$ cat src/rtl/fwd_pkg.sv
`timescale 1ns/1ps
`default_nettype none
// +----------------------------------------------------------------------+
// | fwd_pkg : shared types and constants for the forwarding unit         |
// | Revision: 1.0                                                        |
// +----------------------------------------------------------------------+
package fwd_pkg;

  localparam int REG_AW = 4;

  typedef logic [1:0] fwd_sel_t;

  localparam fwd_sel_t FWD_NONE   = 2'b00;
  localparam fwd_sel_t FWD_MEM_WB = 2'b01;
  localparam fwd_sel_t FWD_EX_MEM = 2'b10;

endpackage : fwd_pkg
`default_nettype wire

$ cat src/rtl/fwd_sel_logic.sv
`timescale 1ns/1ps
`default_nettype none
// +----------------------------------------------------------------------+
// | fwd_sel_logic : bypass select for one ALU operand                    |
// | Revision: 1.0                                                        |
// +----------------------------------------------------------------------+
module fwd_sel_logic
  import fwd_pkg::*;
#(
  parameter int AW = REG_AW
) (
  input  logic [AW-1:0] src_i,
  input  logic          ex_wr_i,
  input  logic [AW-1:0] ex_dst_i,
  input  logic          mem_wr_i,
  input  logic [AW-1:0] mem_dst_i,
  output fwd_sel_t      sel_o
);

  // Priority if/else: an unknown EX/MEM condition falls through to MEM/WB.
  always_comb begin
    sel_o = FWD_NONE;
    if (ex_wr_i && (ex_dst_i == src_i)) begin
      sel_o = FWD_EX_MEM;
    end else if (mem_wr_i && (mem_dst_i == src_i)) begin
      sel_o = FWD_MEM_WB;
    end else begin
      sel_o = FWD_NONE;
    end
  end

endmodule : fwd_sel_logic
`default_nettype wire

$ cat src/rtl/forward_unit.sv
`timescale 1ns/1ps
`default_nettype none
// +----------------------------------------------------------------------+
// | forward_unit : EX-stage operand bypass control with registered copy  |
// | Optional macro FWD_STATS_EN adds saturating forward-event counters.  |
// | Revision: 1.0                                                        |
// +----------------------------------------------------------------------+
module forward_unit
  import fwd_pkg::*;
#(
  parameter int REG_AW = fwd_pkg::REG_AW,
  parameter int CNT_W  = 16
) (
  input  logic              clk,
  input  logic              rst_n,
  input  logic              EX_MEM_regWrite,
  input  logic              MEM_WB_regWrite,
  input  logic [REG_AW-1:0] ID_EX_op1,
  input  logic [REG_AW-1:0] ID_EX_op2,
  input  logic [REG_AW-1:0] EX_MEM_op1,
  input  logic [REG_AW-1:0] EX_MEM_op2,
  input  logic [REG_AW-1:0] MEM_WB_op1,
  input  logic [REG_AW-1:0] MEM_WB_op2,
  output logic [1:0]        FowardA,
  output logic [1:0]        FowardB,
  output logic [1:0]        FowardA_q,
  output logic [1:0]        FowardB_q
`ifdef FWD_STATS_EN
  ,
  output logic [CNT_W-1:0]  fwd_ex_cnt,
  output logic [CNT_W-1:0]  fwd_mem_cnt
`endif
);

  // The second destination fields are reserved and never take part in forwarding.
  logic w_unused_op2;
  assign w_unused_op2 = ^{EX_MEM_op2, MEM_WB_op2};

  fwd_sel_logic #(.AW(REG_AW)) u_sel_a (
    .src_i     (ID_EX_op1),
    .ex_wr_i   (EX_MEM_regWrite),
    .ex_dst_i  (EX_MEM_op1),
    .mem_wr_i  (MEM_WB_regWrite),
    .mem_dst_i (MEM_WB_op1),
    .sel_o     (FowardA)
  );

  fwd_sel_logic #(.AW(REG_AW)) u_sel_b (
    .src_i     (ID_EX_op2),
    .ex_wr_i   (EX_MEM_regWrite),
    .ex_dst_i  (EX_MEM_op1),
    .mem_wr_i  (MEM_WB_regWrite),
    .mem_dst_i (MEM_WB_op1),
    .sel_o     (FowardB)
  );

  always_ff @(posedge clk or negedge rst_n) begin
    if (!rst_n) begin
      FowardA_q <= FWD_NONE;
      FowardB_q <= FWD_NONE;
    end else begin
      FowardA_q <= FowardA;
      FowardB_q <= FowardB;
    end
  end

`ifdef FWD_STATS_EN
  logic [1:0]       w_ex_hits;
  logic [1:0]       w_mem_hits;
  logic [CNT_W:0]   w_ex_sum;
  logic [CNT_W:0]   w_mem_sum;
  logic [CNT_W-1:0] ex_cnt_q, ex_cnt_d;
  logic [CNT_W-1:0] mem_cnt_q, mem_cnt_d;

  assign w_ex_hits  = {1'b0, (FowardA == FWD_EX_MEM)} + {1'b0, (FowardB == FWD_EX_MEM)};
  assign w_mem_hits = {1'b0, (FowardA == FWD_MEM_WB)} + {1'b0, (FowardB == FWD_MEM_WB)};

  // One spare carry bit detects overflow so the counters clamp at all-ones.
  always_comb begin
    w_ex_sum  = {1'b0, ex_cnt_q}  + {{(CNT_W-1){1'b0}}, w_ex_hits};
    w_mem_sum = {1'b0, mem_cnt_q} + {{(CNT_W-1){1'b0}}, w_mem_hits};
    ex_cnt_d  = w_ex_sum[CNT_W]  ? {CNT_W{1'b1}} : w_ex_sum[CNT_W-1:0];
    mem_cnt_d = w_mem_sum[CNT_W] ? {CNT_W{1'b1}} : w_mem_sum[CNT_W-1:0];
  end

  always_ff @(posedge clk or negedge rst_n) begin
    if (!rst_n) begin
      ex_cnt_q  <= '0;
      mem_cnt_q <= '0;
    end else begin
      ex_cnt_q  <= ex_cnt_d;
      mem_cnt_q <= mem_cnt_d;
    end
  end

  assign fwd_ex_cnt  = ex_cnt_q;
  assign fwd_mem_cnt = mem_cnt_q;
`else
  logic [CNT_W-1:0] w_unused_cnt;
  assign w_unused_cnt = '0;
`endif

endmodule : forward_unit
`default_nettype wire

$ cat config.mk
export PLATFORM = asap7
export DESIGN_NAME = forward_unit
export DESIGN_NICKNAME = d
export VERILOG_FILES = /design/src/rtl/fwd_pkg.sv /design/src/rtl/fwd_sel_logic.sv /design/src/rtl/forward_unit.sv
export SDC_FILE = /design/constraint.sdc
export NUM_CORES = 1
export LEC_CHECK = 0
export ABC_AREA = 1
export BUFFER_PORTS_ARGS = -buffer_cell BUFx2_ASAP7_75t_R
export CAP_MARGIN = 20
export CORE_MARGIN = 1.5
export CORE_UTILIZATION = 40
export CORNER = BC
export CTS_BUF_LIST = BUFx16f_ASAP7_75t_R
export DETAILED_ROUTE_END_ITERATION = 8
export PLACE_DENSITY = 0.81
export SETUP_SLACK_MARGIN = 10.0
export SYNTH_ARGS = -nofsm -noshare
export SYNTH_HDL_FRONTEND = slang
export SYNTH_SLANG_ARGS = --single-unit
$ cat constraint.sdc
# times in ps, capacitances in fF
create_clock -name clk -period 80 [get_ports clk]
set_input_delay 4 -clock clk [delete_from_list [all_inputs] [get_ports clk]]
set_output_delay 4 -clock clk [all_outputs]
set_load 5 [all_outputs]
-- Word-level counts from Yosys, hierarchy flattened
Index checks and enable logic that the tools add are counted.
- flip-flop bits (word level): 4
- bits in latches: 0
- memory bits (writable): 0
- bits in read-only memories: 0
- output and inout bits: 8
- word-level logic and storage cells: 14
- memories kept: 0
- add/sub/neg operators: 0
- multipliers: 0
- divide/modulo/power cells: 0
- order comparisons: 0
- equality and inequality tests: 4
- shift-type cells: 0
- muxes and demuxes: 4
- bitwise operators: 0
- reduce and logical (&&, ||, !) cells: 4
- operator list (kind ; count):
    4-bit == test ; 4
    1-bit logical AND ; 4
    2-bit two-way mux ; 2
    1-bit two-way mux ; 2

-- Logic depth before layout (Yosys ltp)
Gate-level depths: netlist (run 1).
- word-level depth: 4
- depth in mapped cells: 4

-- By module
A second synthesis (run 1) with hierarchy kept.
- cells, all modules: 41
- area total of the unflattened synthesis: 6.605 um2
- modules (own cells, without submodules) (module ; instances ; cells an instance ; area an instance (um2) ; seq. area each (um2)):
    fwd_sel_logic ; 2 ; 16 ; 2.377 ; 0.000
    forward_unit ; 1 ; 9 ; 1.852 ; 1.516

-- Least setup slack after synthesis (run 1)
No wires, ideal clock.
- path kind: input port to flip-flop
- start: input ID_EX_op2[1]
- end: register FowardB_q[0]
- library setup time: 16.5 ps
- data arrival time: 68.8 ps
- slack: -5.3 ps
- cell stages on the path: 4
- path buffers: 0
- cell sequence: XNOR2x1 > NAND3x1 > NOR2x2 > NOR2x2
- longest elaborated chain between the ends: 4
- ends and longest elaborated chain (element ; RTL line ; text):
    start, declared ; forward_unit.sv:19 ; input logic [REG_AW-1:0] ID_EX_op2,
    4-bit == test ; fwd_sel_logic.sv:25 ; end else if (mem_wr_i && (mem_dst_i == src_i)) begin
    1-bit logical AND ; fwd_sel_logic.sv:25 ;
    1-bit two-way mux ; fwd_sel_logic.sv:25 ;
    2-bit two-way mux (*) ; fwd_sel_logic.sv:23 ; if (ex_wr_i && (ex_dst_i == src_i)) begin
    via FowardB[0] ; forward_unit.sv:25 ; output logic [1:0] FowardB,
    end signal, assigned ; forward_unit.sv:63 ; FowardB_q <= FowardB;
    end, declared ; forward_unit.sv:27 ; output logic [1:0] FowardB_q
The timed path passes the listed nets; every way through them passes the cells marked *.

-- Final worst setup path (run 1)
- start: input ID_EX_op2[2]
- end: output FowardB[0]
- longest elaborated chain between the ends: 4
- ends and longest elaborated chain (element ; RTL line):
    4-bit == test ; fwd_sel_logic.sv:25
    1-bit logical AND ; fwd_sel_logic.sv:25
    1-bit two-way mux ; fwd_sel_logic.sv:25
    2-bit two-way mux (*) ; fwd_sel_logic.sv:23
    end, declared ; forward_unit.sv:25
Every way passes the cells marked *; elsewhere a longest branch is shown, timed or not.

==> out/metrics.json, run 1 <==
{
  "status": {"value": "complete, but fails checks"},
  "violations": {"value": "negative setup slack"},
  "timing.critical_path.arrival": {"value": 94, "unit": "ps"},
  "cts_max_level": {"value": 1},
  "place_congestion": {"value": 0.4911},
  "endpoint_kind": {"value": "output port"},
  "grt_use_total": {"value": 4.049, "unit": "%"},
  "synth_comb_area_leader": {"value": "XOR/XNOR gates"},
  "power.density_cell_area": {"value": 47620, "unit": "nW/um^2"},
  "synth_compound_gate_area_share": {"value": 0, "unit": "%"},
  "design.final.nets": {"value": 110},
  "row_count": {"value": 14},
  "finalCriticalPeriod": {"value": 97.96, "unit": "ps"},
  "layout.area.seq": {"value": 1.516, "unit": "um^2"},
  "yosys-top-cells-area": {"value": "DFFASRHQNx1_ASAP7_75t_R, XNOR2x1_ASAP7_75t_R, XOR2x1_ASAP7_75t_R"},
  "timing.fmax": {"value": 10.21, "unit": "GHz"},
  "mostFrequentLayoutCells": {"value": "BUFx2_ASAP7_75t_R, BUFx12f_ASAP7_75t_R, BUFx3_ASAP7_75t_R"},
  "vias": {"value": 479},
  "dpl.hpwl": {"value": 117.3, "unit": "um"},
  "final.setup.tns": {"value": -87.03, "unit": "ps"},
  "ctsRootBufferMaster": {"value": "BUFx16f_ASAP7_75t_R"},
  "cts_buffer_depth": {"value": 2},
  "grt_pass1_vias": {"value": 556},
  "hold_viol_final": {"value": 0},
  "route.final.wire_length": {"value": 171, "unit": "um"},
  "area_delta_synth_final": {"value": 103.6, "unit": "%"},
  "synth.cell_area": {"value": 6.503, "unit": "um^2"},
  "setup_ws": {"value": -17.96, "unit": "ps"},
  "drt_pass1_iterations": {"value": 2},
  "final_design_area_no_fill": {"value": 13.24, "unit": "um^2"},
  "worstMarginPinSlew": {"value": 25.60, "unit": "ps"},
  "critical_path_required": {"value": 76, "unit": "ps"},
  "criticalPathCategory": {"value": "in2out"},
  "drt-vias-per-instance": {"value": 4.435},
  "rsz_0062_raised_after_global_routing": {"value": "true"},
  "place.port_buffers": {"value": 27},
  "post_synth_fa_ha_maj_area_fraction": {"value": 0, "unit": "%"},
  "netlist.area_leader.share": {"value": 23.32, "unit": "%"},
  "io_pins": {"value": 36},
  "drc_errors": {"value": 0},
  "worstSetupStartpointType": {"value": "input pin"},
  "power.leakage": {"value": 9.822, "unit": "nW"},
  "multi_input_area": {"value": 4.724, "unit": "um^2"},
  "synthDistinctLibCells": {"value": 12},
  "dieWidth": {"value": 7.031, "unit": "um"},
  "synth-simple-area-share": {"value": 30.72, "unit": "%"},
  "post_synth.cell_area_avg": {"value": 0.1626, "unit": "um^2"},
  "max-cap-violations": {"value": 0},
  "die_height": {"value": 7.031, "unit": "um"},
  "seq_area_frac_synth": {"value": 23.32, "unit": "%"},
  "antenna_cells_inserted": {"value": 0},
  "drive_gt1_share": {"value": 61.25, "unit": "%"},
  "drv_slew": {"value": 0},
  "cells_after_synthesis": {"value": 40},
  "netlist.top_cell.by_area": {"value": "DFFASRHQNx1_ASAP7_75t_R"},
  "synth_warnings": {"value": 1},
  "cts_inserted_buffers": {"value": 3},
  "drt_iter0_drc": {"value": 5},
  "cts_tree": {"value": "done"},
  "final_core_util": {"value": 87.64, "unit": "%"},
  "wl_per_cell": {"value": 1.583, "unit": "um"},
  "clk_pin_slew_worst_paths": {"value": 5, "unit": "ps"},
  "grt_remaining_overflow": {"value": 0},
  "vdd_drop_max": {"value": 0.01887, "unit": "V"},
  "drt.antenna.violating_nets": {"value": 0},
  "finalSetupViolations": {"value": 9},
  "dieArea": {"value": 49.44, "unit": "um^2"},
  "grt_max_degree": {"value": 5},
  "synth_xor_xnor_area_share": {"value": 41.93, "unit": "%"},
  "slew_headroom": {"value": 92.00, "unit": "%"},
  "fp.coreArea": {"value": 15.10, "unit": "um^2"},
  "grt_pass1_wl": {"value": 242, "unit": "um"},
  "synth_seq_cells": {"value": 4},
  "detailed_place.area": {"value": 9.419, "unit": "um^2"},
  "floorplan.initialDensity": {"value": 43.05, "unit": "%"},
  "filler_cell_count": {"value": 44},
  "final_min_period_over_clock_period": {"value": 122.5, "unit": "%"},
  "timing.hold.worst.class": {"value": "in2async"},
  "clock_sinks": {"value": 4},
  "timing.critical_path.fanout_max": {"value": 3}
}
[worst max-delay path, cell delays in order]
cell and delay [ps]:
BUFx2_ASAP7_75t_R 14, XNOR2x1_ASAP7_75t_R 17, NAND3x1_ASAP7_75t_R 17, NOR2x2_ASAP7_75t_R 15
NOR2x2_ASAP7_75t_R 10, BUFx6f_ASAP7_75t_R 15
[Yosys cell counts, drive strengths merged]
cell type  count
XOR2           7
NOR2           7
NAND2          3
NAND3          3
INV            5
DFFASRHQN      4
TIEHI          1
NOR3           1
XNOR2          9
[layout make-up]
type | count | area share, %
tie cells | 4 | 1.322
inverters | 5 | 1.652
clock buffers | 3 | 7.269
flip-flops and latches | 4 | 11.45
repair buffers | 34 | 36.45
multi-input cells | 30 | 35.68
well taps | 28 | 6.167
[cell families after synthesis]
logic type | after synthesis
buffers and inverters | 5
AND/OR/NAND/NOR | 14
XOR/XNOR | 16
flip-flops | 4
other | 1
[report_power, final]
group	switching [mW]	internal, mW	total, mW	leakage, nW
clock	0.0594	0.340	0.399	0.978
sequential	0.000633	0.0467	0.0473	0.403
combinational	0.0735	0.110	0.184	8.44
total	0.134	0.497	0.630	9.82
[flip-flops by register name, summed over array words and instances, names as in the netlist]
register / flops
FowardB_q: 2
FowardA_q: 2
[per-layer routing]
metal  wire [um]  part of all wire, %  track usage (%)
M5            12                  7.0            2.310
M6             0                    0                0
M2            48                   28            5.744
M7             0                    0                0
M3            87                   51            8.179
M4            23                   13            3.866
[worst max path at each step]
stage / startpoint / to / slack (ps) / cells past startpoint
final: ID_EX_op2[2] / FowardB[0] / -18 / 6
after CTS: ID_EX_op2[3] / FowardB[0] / -17 / 6
after detailed placement: ID_EX_op2[0] / FowardB[0] / -21 / 6
after global routing: ID_EX_op2[3] / FowardB[0] / -21 / 7
after global placement: MEM_WB_op1[3] / FowardB[0] / -21 / 6
after floorplan: ID_EX_op2[1] / FowardB_q[0]$_DFF_PN0_ / -5 / 4
[timing repair]
action	CTS	global route
hold buffers	4	0
pin swaps	20	7
gates resized for setup	58	3
setup buffers	3	0
setup endpoints to repair	8	9
endpoints found under the hold margin	5	0
[stage by stage]
step / hold WS, ps / power [mW] / worst slack (ps) / instances
after floorplan: -12.90 / 0.1348 / -4.861 / 43
after global placement: 1.107 / 0.1791 / -20.55 / 98
after detailed placement: 1.531 / 0.1801 / -20.95 / 98
after CTS: 5.320 / 0.6243 / -16.95 / 108
after global routing: 9.916 / 0.6450 / -20.57 / 108
final: 7.979 / 0.6304 / -17.96 / 108
Power figures use the tool's default switching activity.
==> run 2: changes to the inputs <==
==> constraint.sdc (replaced) <==
# times in ps, capacitances in fF
create_clock -name clk -period 80 [get_ports clk]
set_input_delay 4 -clock clk [delete_from_list [all_inputs] [get_ports clk]]
set_output_delay 4 -clock clk [all_outputs]
set_load 1 [all_outputs]
==> run 2 against run 1 <==
- the flow still finishes with violations (negative setup slack)
- sequential power about the same
- sequential share of layout area up 0.26 points
- fmax up 9.1%
==> out/metrics.json, run 2 (same netlist as run 1, synthesis figures left out) <==
{
  "cts_buffer_depth": {"value": 2, "change": "unchanged"},
  "vias": {"value": 435, "change": "-9.2%"},
  "totalPowerFinal": {"value": 619.4, "unit": "uW", "change": "-1.7%"},
  "grt_pass1_vias": {"value": 542, "change": "-2.5%"},
  "floorplan.initialDensity": {"value": 43.05, "unit": "%", "change": "unchanged"},
  "timing.hold.worst.class": {"value": "in2reg"},
  "max-cap-violations": {"value": 0, "change": "unchanged"},
  "drt-vias-per-instance": {"value": 4.143, "change": "-6.6%"},
  "area_delta_synth_final": {"value": 99.09, "unit": "%"},
  "route.final.wire_length": {"value": 142, "unit": "um", "change": "-17%"},
  "worstSetupStartpointType": {"value": "input pin"},
  "power.density_cell_area": {"value": 47840, "unit": "nW/um^2", "change": "+0.47%"},
  "place_congestion": {"value": 0.4942, "change": "+0.63%"},
  "antenna_cells_inserted": {"value": 0, "change": "unchanged"},
  "fin_worst_hold_slack": {"value": 0.6691, "unit": "ps", "change": "-7.310 ps"},
  "timing.fmax": {"value": 11.14, "unit": "GHz", "change": "+9.1%"},
  "io_pins": {"value": 36, "change": "unchanged"},
  "hold_viol_final": {"value": 0, "change": "unchanged"},
  "largest_registers": {"value": "FowardA_q (2), FowardB_q (2)"},
  "grt_use_total": {"value": 4.353, "unit": "%", "change": "+0.30 points"},
  "stdcell_count": {"value": 105, "change": "-2.8%"},
  "fp.coreArea": {"value": 15.10, "unit": "um^2", "change": "unchanged"},
  "die_height": {"value": 7.031, "unit": "um", "change": "unchanged"},
  "row_count": {"value": 14, "change": "unchanged"},
  "drc_errors": {"value": 0, "change": "unchanged"},
  "drv_slew": {"value": 0, "change": "unchanged"},
  "criticalPathCategory": {"value": "in2out"},
  "design.final.nets": {"value": 107, "change": "-2.7%"},
  "dieWidth": {"value": 7.031, "unit": "um", "change": "unchanged"},
  "drt_pass1_iterations": {"value": 2, "change": "unchanged"},
  "wl_per_cell": {"value": 1.352, "unit": "um", "change": "-15%"},
  "multi_input_area": {"value": 4.724, "unit": "um^2", "change": "unchanged"},
  "worstMarginPinSlew": {"value": 24.08, "unit": "ps", "change": "-1.519 ps"},
  "min_delay_worst_endpoint": {"value": "FowardB_q[1]$_DFF_PN0_"},
  "vdd_drop_max": {"value": 0.02300, "unit": "V", "change": "+22%"},
  "timing.hold.worst_path_depth": {"value": 3},
  "grt_pass1_wl": {"value": 253, "unit": "um", "change": "+4.5%"},
  "status": {"value": "complete, but fails checks"},
  "drive_gt1_share": {"value": 59.74, "unit": "%", "change": "-1.5 points"},
  "cts_max_level": {"value": 1, "change": "unchanged"},
  "place.port_buffers": {"value": 27, "change": "unchanged"},
  "drt.antenna.violating_nets": {"value": 0, "change": "unchanged"},
  "cts_inserted_buffers": {"value": 3, "change": "unchanged"},
  "hold_path.startpoint": {"value": "EX_MEM_regWrite"},
  "wl_m3": {"value": 74, "unit": "um", "change": "-15%"},
  "setup_ws": {"value": -9.776, "unit": "ps", "change": "+8.188 ps"},
  "dieArea": {"value": 49.44, "unit": "um^2", "change": "unchanged"},
  "postCtsSetupRepairBufs": {"value": 0, "change": "-3"},
  "route.layer.m2.wl": {"value": 35, "unit": "um", "change": "-27%"},
  "timing.critical_path.arrival": {"value": 86, "unit": "ps", "change": "-8 ps"},
  "filler_cell_count": {"value": 50, "change": "+14%"},
  "final.setup.tns": {"value": -44.02, "unit": "ps", "change": "+43.01 ps"},
  "clock_sinks": {"value": 4, "change": "unchanged"},
  "slew_headroom": {"value": 92.48, "unit": "%", "change": "+0.47 points"},
  "finalSetupViolations": {"value": 7, "change": "-2"},
  "rsz_0062_raised_after_global_routing": {"value": "true"},
  "final_design_area_no_fill": {"value": 12.95, "unit": "um^2", "change": "-2.2%"},
  "routed_wl_m4": {"value": 15, "unit": "um", "change": "-35%"},
  "dpl.cell_count": {"value": 98, "change": "unchanged"},
  "layout.area.seq": {"value": 1.516, "unit": "um^2", "change": "unchanged"},
  "timing.critical_path.fanout_max": {"value": 2, "change": "-1"},
  "power.leakage": {"value": 9.409, "unit": "nW", "change": "-4.2%"},
  "cts_tree": {"value": "done"},
  "endpoint_kind": {"value": "output port"},
  "mostFrequentLayoutCells": {"value": "BUFx3_ASAP7_75t_R, BUFx12f_ASAP7_75t_R, XNOR2x1_ASAP7_75t_R, BUFx2_ASAP7_75t_R, INVx1_ASAP7_75t_R"},
  "detailed_place.area": {"value": 9.419, "unit": "um^2", "change": "unchanged"},
  "grt_remaining_overflow": {"value": 0, "change": "unchanged"},
  "violations": {"value": "negative setup slack"},
  "clk_pin_slew_worst_paths": {"value": 5, "unit": "ps", "change": "about the same"},
  "ctsRootBufferMaster": {"value": "BUFx16f_ASAP7_75t_R"},
  "critical_path_required": {"value": 76, "unit": "ps", "change": "about the same"},
  "finalCriticalPeriod": {"value": 89.78, "unit": "ps", "change": "-8.188 ps"},
  "grt_max_degree": {"value": 5, "change": "unchanged"},
  "final_min_period_over_clock_period": {"value": 112.2, "unit": "%", "change": "-10 points"},
  "dpl.hpwl": {"value": 119.6, "unit": "um", "change": "+2.0%"},
  "drt_iter0_drc": {"value": 1, "change": "-4"}
}
[run 2: cell types whose count changed in the layout (fill, tap and decap cells not counted), sizes merged]
cell  before  now
BUF       37   34
[run 2: per-layer routing]
| layer | GRT usage, % | part of all wire (%) | up-vias |
|---|---|---|---|
| M1 | - | - | 168 |
| M2 | 5.882 | 25 | 216 |
| M3 | 9.265 | 52 | 33 |
| M4 | 3.277 | 11 | 18 |
| M5 | 3.080 | 12 | 0 |
| M6 | 0 | 0 | 0 |
| M7 | 0 | 0 | - |
[run 2: report_power, final]
group | total, mW | switching (mW) | internal (mW)
clock network | 0.400 | 0.0603 | 0.340
registers | 0.0473 | 0.000601 | 0.0467
logic | 0.172 | 0.0629 | 0.109
total | 0.619 | 0.124 | 0.496
[run 2: through the flow]
stage | util, % | worst slack, ps
floorplan | - | 10.24
global placement | 62.36 | -16.14
detailed placement | 62.36 | -17.07
CTS | 82.72 | -12.65
global route | 85.71 | -13.67
finish | 85.71 | -9.776
[run 2: layout make-up]
class,count,share of cell area (%)
multi-input combinational,30,36.49
clock buffer,3,7.432
sequential,4,11.71
inverter,5,1.689
timing repair buffer,31,35.02
tap,28,6.306
tie,4,1.351
[run 2: worst max path at each step]
stage | from | endpoint
6_report | ID_EX_op2[3] | FowardB[0]
5_1_grt | ID_EX_op2[3] | FowardB[0]
4_1_cts | ID_EX_op2[3] | FowardB[0]
3_5_place_dp | MEM_WB_op1[3] | FowardB[0]
3_3_place_gp | MEM_WB_op1[3] | FowardB[0]
2_1_floorplan | ID_EX_op2[1] | FowardB_q[0]$_DFF_PN0_
[run 2: what timing repair did]
action | CTS | global route
hold buffers | 4 | 0
setup endpoints to repair | 8 | 8
hold endpoints to repair | 5 | 0
gates resized for setup | 49 | 11
pin swaps | 19 | 12
[run 2: critical path: stages]
cell and delay, ps:
BUFx12f_ASAP7_75t_R 10, XOR2x2_ASAP7_75t_R 24, NOR2x1_ASAP7_75t_R 9, NAND3x1_ASAP7_75t_R 13, NOR2x2_ASAP7_75t_R 11, BUFx3_ASAP7_75t_R 14
==> run 3: changes to the inputs <==
--- a/config.mk
+++ b/config.mk
@@ -13,6 +13,7 @@
 export CORNER = BC
 export CTS_BUF_LIST = BUFx16f_ASAP7_75t_R
 export DETAILED_ROUTE_END_ITERATION = 8
+export MAX_ROUTING_LAYER = M5
 export PLACE_DENSITY = 0.81
 export SETUP_SLACK_MARGIN = 10.0
 export SYNTH_ARGS = -nofsm -noshare
==> run 3 against run 2 <==
- the run still ends with negative setup slack unresolved
- setup slack improved by 0.088 ps
- critical path depth did not move
- non-clock buffer count did not move
- largest power group unchanged
==> out/metrics.json, run 3 (same netlist as run 1, synthesis figures left out) <==
{
  "status": {"value": "complete, but fails checks"},
  "violations": {"value": "negative setup slack"},
  "largest_registers": {"value": "FowardA_q (2), FowardB_q (2)"},
  "max-cap-violations": {"value": 0, "change": "unchanged"},
  "postCtsSetupRepairBufs": {"value": 0, "change": "unchanged"},
  "drt_pass1_iterations": {"value": 3, "change": "+1"},
  "floorplan.initialDensity": {"value": 43.05, "unit": "%", "change": "unchanged"},
  "final_min_period_over_clock_period": {"value": 112.1, "unit": "%", "change": "about the same"},
  "area_delta_synth_final": {"value": 97.75, "unit": "%"},
  "hold_viol_final": {"value": 0, "change": "unchanged"},
  "mostFrequentLayoutCells": {"value": "BUFx3_ASAP7_75t_R, BUFx12f_ASAP7_75t_R, XNOR2x1_ASAP7_75t_R, BUFx2_ASAP7_75t_R, INVx1_ASAP7_75t_R"},
  "power.leakage": {"value": 9.300, "unit": "nW", "change": "-1.2%"},
  "drive_gt1_share": {"value": 59.74, "unit": "%", "change": "unchanged"},
  "die_height": {"value": 7.031, "unit": "um", "change": "unchanged"},
  "vdd_drop_max": {"value": 0.04250, "unit": "V", "change": "+85%"},
  "drv_slew": {"value": 0, "change": "unchanged"},
  "dpl.hpwl": {"value": 120.5, "unit": "um", "change": "+0.75%"},
  "crit_chain": {"value": "BUFx12f > XOR2x2 > NOR2x1 > NAND3x1 > NOR2x2 > BUFx3"},
  "grt_use_total": {"value": 5.469, "unit": "%", "change": "+1.1 points"},
  "wl_per_cell": {"value": 1.352, "unit": "um", "change": "unchanged"},
  "drt.antenna.violating_nets": {"value": 0, "change": "unchanged"},
  "row_count": {"value": 14, "change": "unchanged"},
  "route.final.wire_length": {"value": 142, "unit": "um", "change": "unchanged"},
  "rsz_0062_raised_after_global_routing": {"value": "true"},
  "place.port_buffers": {"value": 27, "change": "unchanged"},
  "dp_slack": {"value": -16.84, "unit": "ps", "change": "+0.2286 ps"},
  "timing.fmax": {"value": 11.15, "unit": "GHz", "change": "about the same"},
  "drt-vias-per-instance": {"value": 4.219, "change": "+1.8%"},
  "timing.critical_path.fanout_max": {"value": 2, "change": "unchanged"},
  "drt_iter0_drc": {"value": 2, "change": "+1"},
  "grt_pass1_vias": {"value": 552, "change": "+1.8%"},
  "dieWidth": {"value": 7.031, "unit": "um", "change": "unchanged"},
  "clk_pin_slew_worst_paths": {"value": 5, "unit": "ps", "change": "about the same"},
  "finalSetupViolations": {"value": 7, "change": "unchanged"},
  "route.layer.m2.wl": {"value": 40, "unit": "um", "change": "+14%"},
  "slew_headroom": {"value": 92.65, "unit": "%", "change": "+0.17 points"},
  "grt_remaining_overflow": {"value": 0, "change": "unchanged"},
  "place_congestion": {"value": 0.5170, "change": "+4.6%"},
  "stdcell_count": {"value": 105, "change": "unchanged"},
  "worstSetupStartpointType": {"value": "input pin"},
  "cts_tree": {"value": "done"},
  "io_pins": {"value": 36, "change": "unchanged"},
  "finalCriticalPeriod": {"value": 89.69, "unit": "ps", "change": "-0.08788 ps"},
  "totalPowerFinal": {"value": 618.7, "unit": "uW", "change": "-0.11%"},
  "grt_max_degree": {"value": 5, "change": "unchanged"},
  "worstMarginPinSlew": {"value": 23.52, "unit": "ps", "change": "-0.5577 ps"},
  "timing.critical_path.slowest_cell_delay": {"value": 24, "unit": "ps", "change": "about the same"},
  "routed_wl_m4": {"value": 11, "unit": "um", "change": "-27%"},
  "cts_buffer_depth": {"value": 2, "change": "unchanged"},
  "critical_path_required": {"value": 76, "unit": "ps", "change": "about the same"},
  "timing.hold.worst.class": {"value": "in2reg"},
  "dieArea": {"value": 49.44, "unit": "um^2", "change": "unchanged"},
  "power.density_cell_area": {"value": 48110, "unit": "nW/um^2", "change": "+0.56%"},
  "criticalPathCategory": {"value": "in2out"},
  "antenna_cells_inserted": {"value": 0, "change": "unchanged"},
  "dpl.cell_count": {"value": 98, "change": "unchanged"},
  "endpoint_kind": {"value": "output port"},
  "clock_sinks": {"value": 4, "change": "unchanged"},
  "design.final.nets": {"value": 107, "change": "unchanged"},
  "cts_max_level": {"value": 1, "change": "unchanged"},
  "timing.critical_path.arrival": {"value": 86, "unit": "ps", "change": "about the same"},
  "fp.coreArea": {"value": 15.10, "unit": "um^2", "change": "unchanged"},
  "wl_m3": {"value": 72, "unit": "um", "change": "-2.7%"},
  "vias": {"value": 443, "change": "+1.8%"},
  "final_design_area_no_fill": {"value": 12.86, "unit": "um^2", "change": "-0.68%"},
  "setup_ws": {"value": -9.688, "unit": "ps", "change": "+0.08788 ps"},
  "cts_inserted_buffers": {"value": 3, "change": "unchanged"},
  "drc_errors": {"value": 0, "change": "unchanged"},
  "ctsRootBufferMaster": {"value": "BUFx16f_ASAP7_75t_R"},
  "grt_pass1_wl": {"value": 245, "unit": "um", "change": "-3.2%"},
  "final_core_util": {"value": 85.14, "unit": "%", "change": "-0.58 points"},
  "timing.critical_path.slowest_stage_cell": {"value": "XOR2x2_ASAP7_75t_R"},
  "detailed_place.area": {"value": 9.419, "unit": "um^2", "change": "unchanged"}
}
run 3: cell types whose count changed in the layout (fill, tap and decap cells not counted):
cell	delta
BUFx12f_ASAP7_75t_R	-1
BUFx3_ASAP7_75t_R	-1
BUFx6f_ASAP7_75t_R	+1
BUFx4f_ASAP7_75t_R	+1
run 3: layout make-up:
cell class	instances	area, um^2
Clock buffer	3	0.9623
Fill cell	48	2.245
Inverter	5	0.2187
Multi-Input combinational cell	30	4.724
Sequential cell	4	1.516
Tap cell	28	0.8165
Tie cell	4	0.1750
Timing Repair Buffer	31	4.447
run 3: metal layers:
| metal | up-vias | part of all wire (%) | global-route usage [%] |
|---|---|---|---|
| M3 | 35 | 51 | 8.562 |
| M4 | 18 | 7.7 | 1.597 |
| M1 | 168 | - | - |
| M5 | 0 | 13 | 4.021 |
| M7 | - | 0 | - |
| M2 | 222 | 28 | 6.544 |
| M6 | 0 | 0 | - |
run 3: final timing paths:
kind	from	endpoint	slack [ps]	depth (start not counted)
worst max-delay path	ID_EX_op2[3]	FowardB[0]	-10	6
worst min-delay path	EX_MEM_op1[1]	FowardB_q[1]$_DFF_PN0_	3	4
max in group asynchronous	rst_n	FowardA_q[0]$_DFF_PN0_	62	4
min in group asynchronous	rst_n	FowardB_q[1]$_DFF_PN0_	7	4
run 3: what timing repair did:
item	in CTS	in global routing
pin swaps	19	14
endpoints found under the hold margin	5	0
hold buffers	4	0
resized for setup	51	9
endpoints found under the setup margin	8	8
run 3: critical path, delay by kind of cell:
family | cells | cell delay, ps
buf+inv | 2 | 24
xor+xnor | 1 | 24
simple gates | 3 | 33
run 3: report_power, final:
| group | leakage, nW | internal (mW) | total [mW] | switching [mW] |
|---|---|---|---|---|
| logic | 7.92 | 0.107 | 0.170 | 0.0631 |
| registers | 0.403 | 0.0467 | 0.0473 | 0.000596 |
| clock network | 0.978 | 0.340 | 0.401 | 0.0613 |
| total | 9.30 | 0.494 | 0.619 | 0.125 |
run 3: metrics by stage:
step	hold WS (ps)	TNS, ps
final	2.546	-43.69
after global routing	2.633	-67.00
after CTS	0.9898	-54.84
after detailed placement	1.656	-61.90
after global placement	1.039	-58.32
after floorplan	-12.90	0
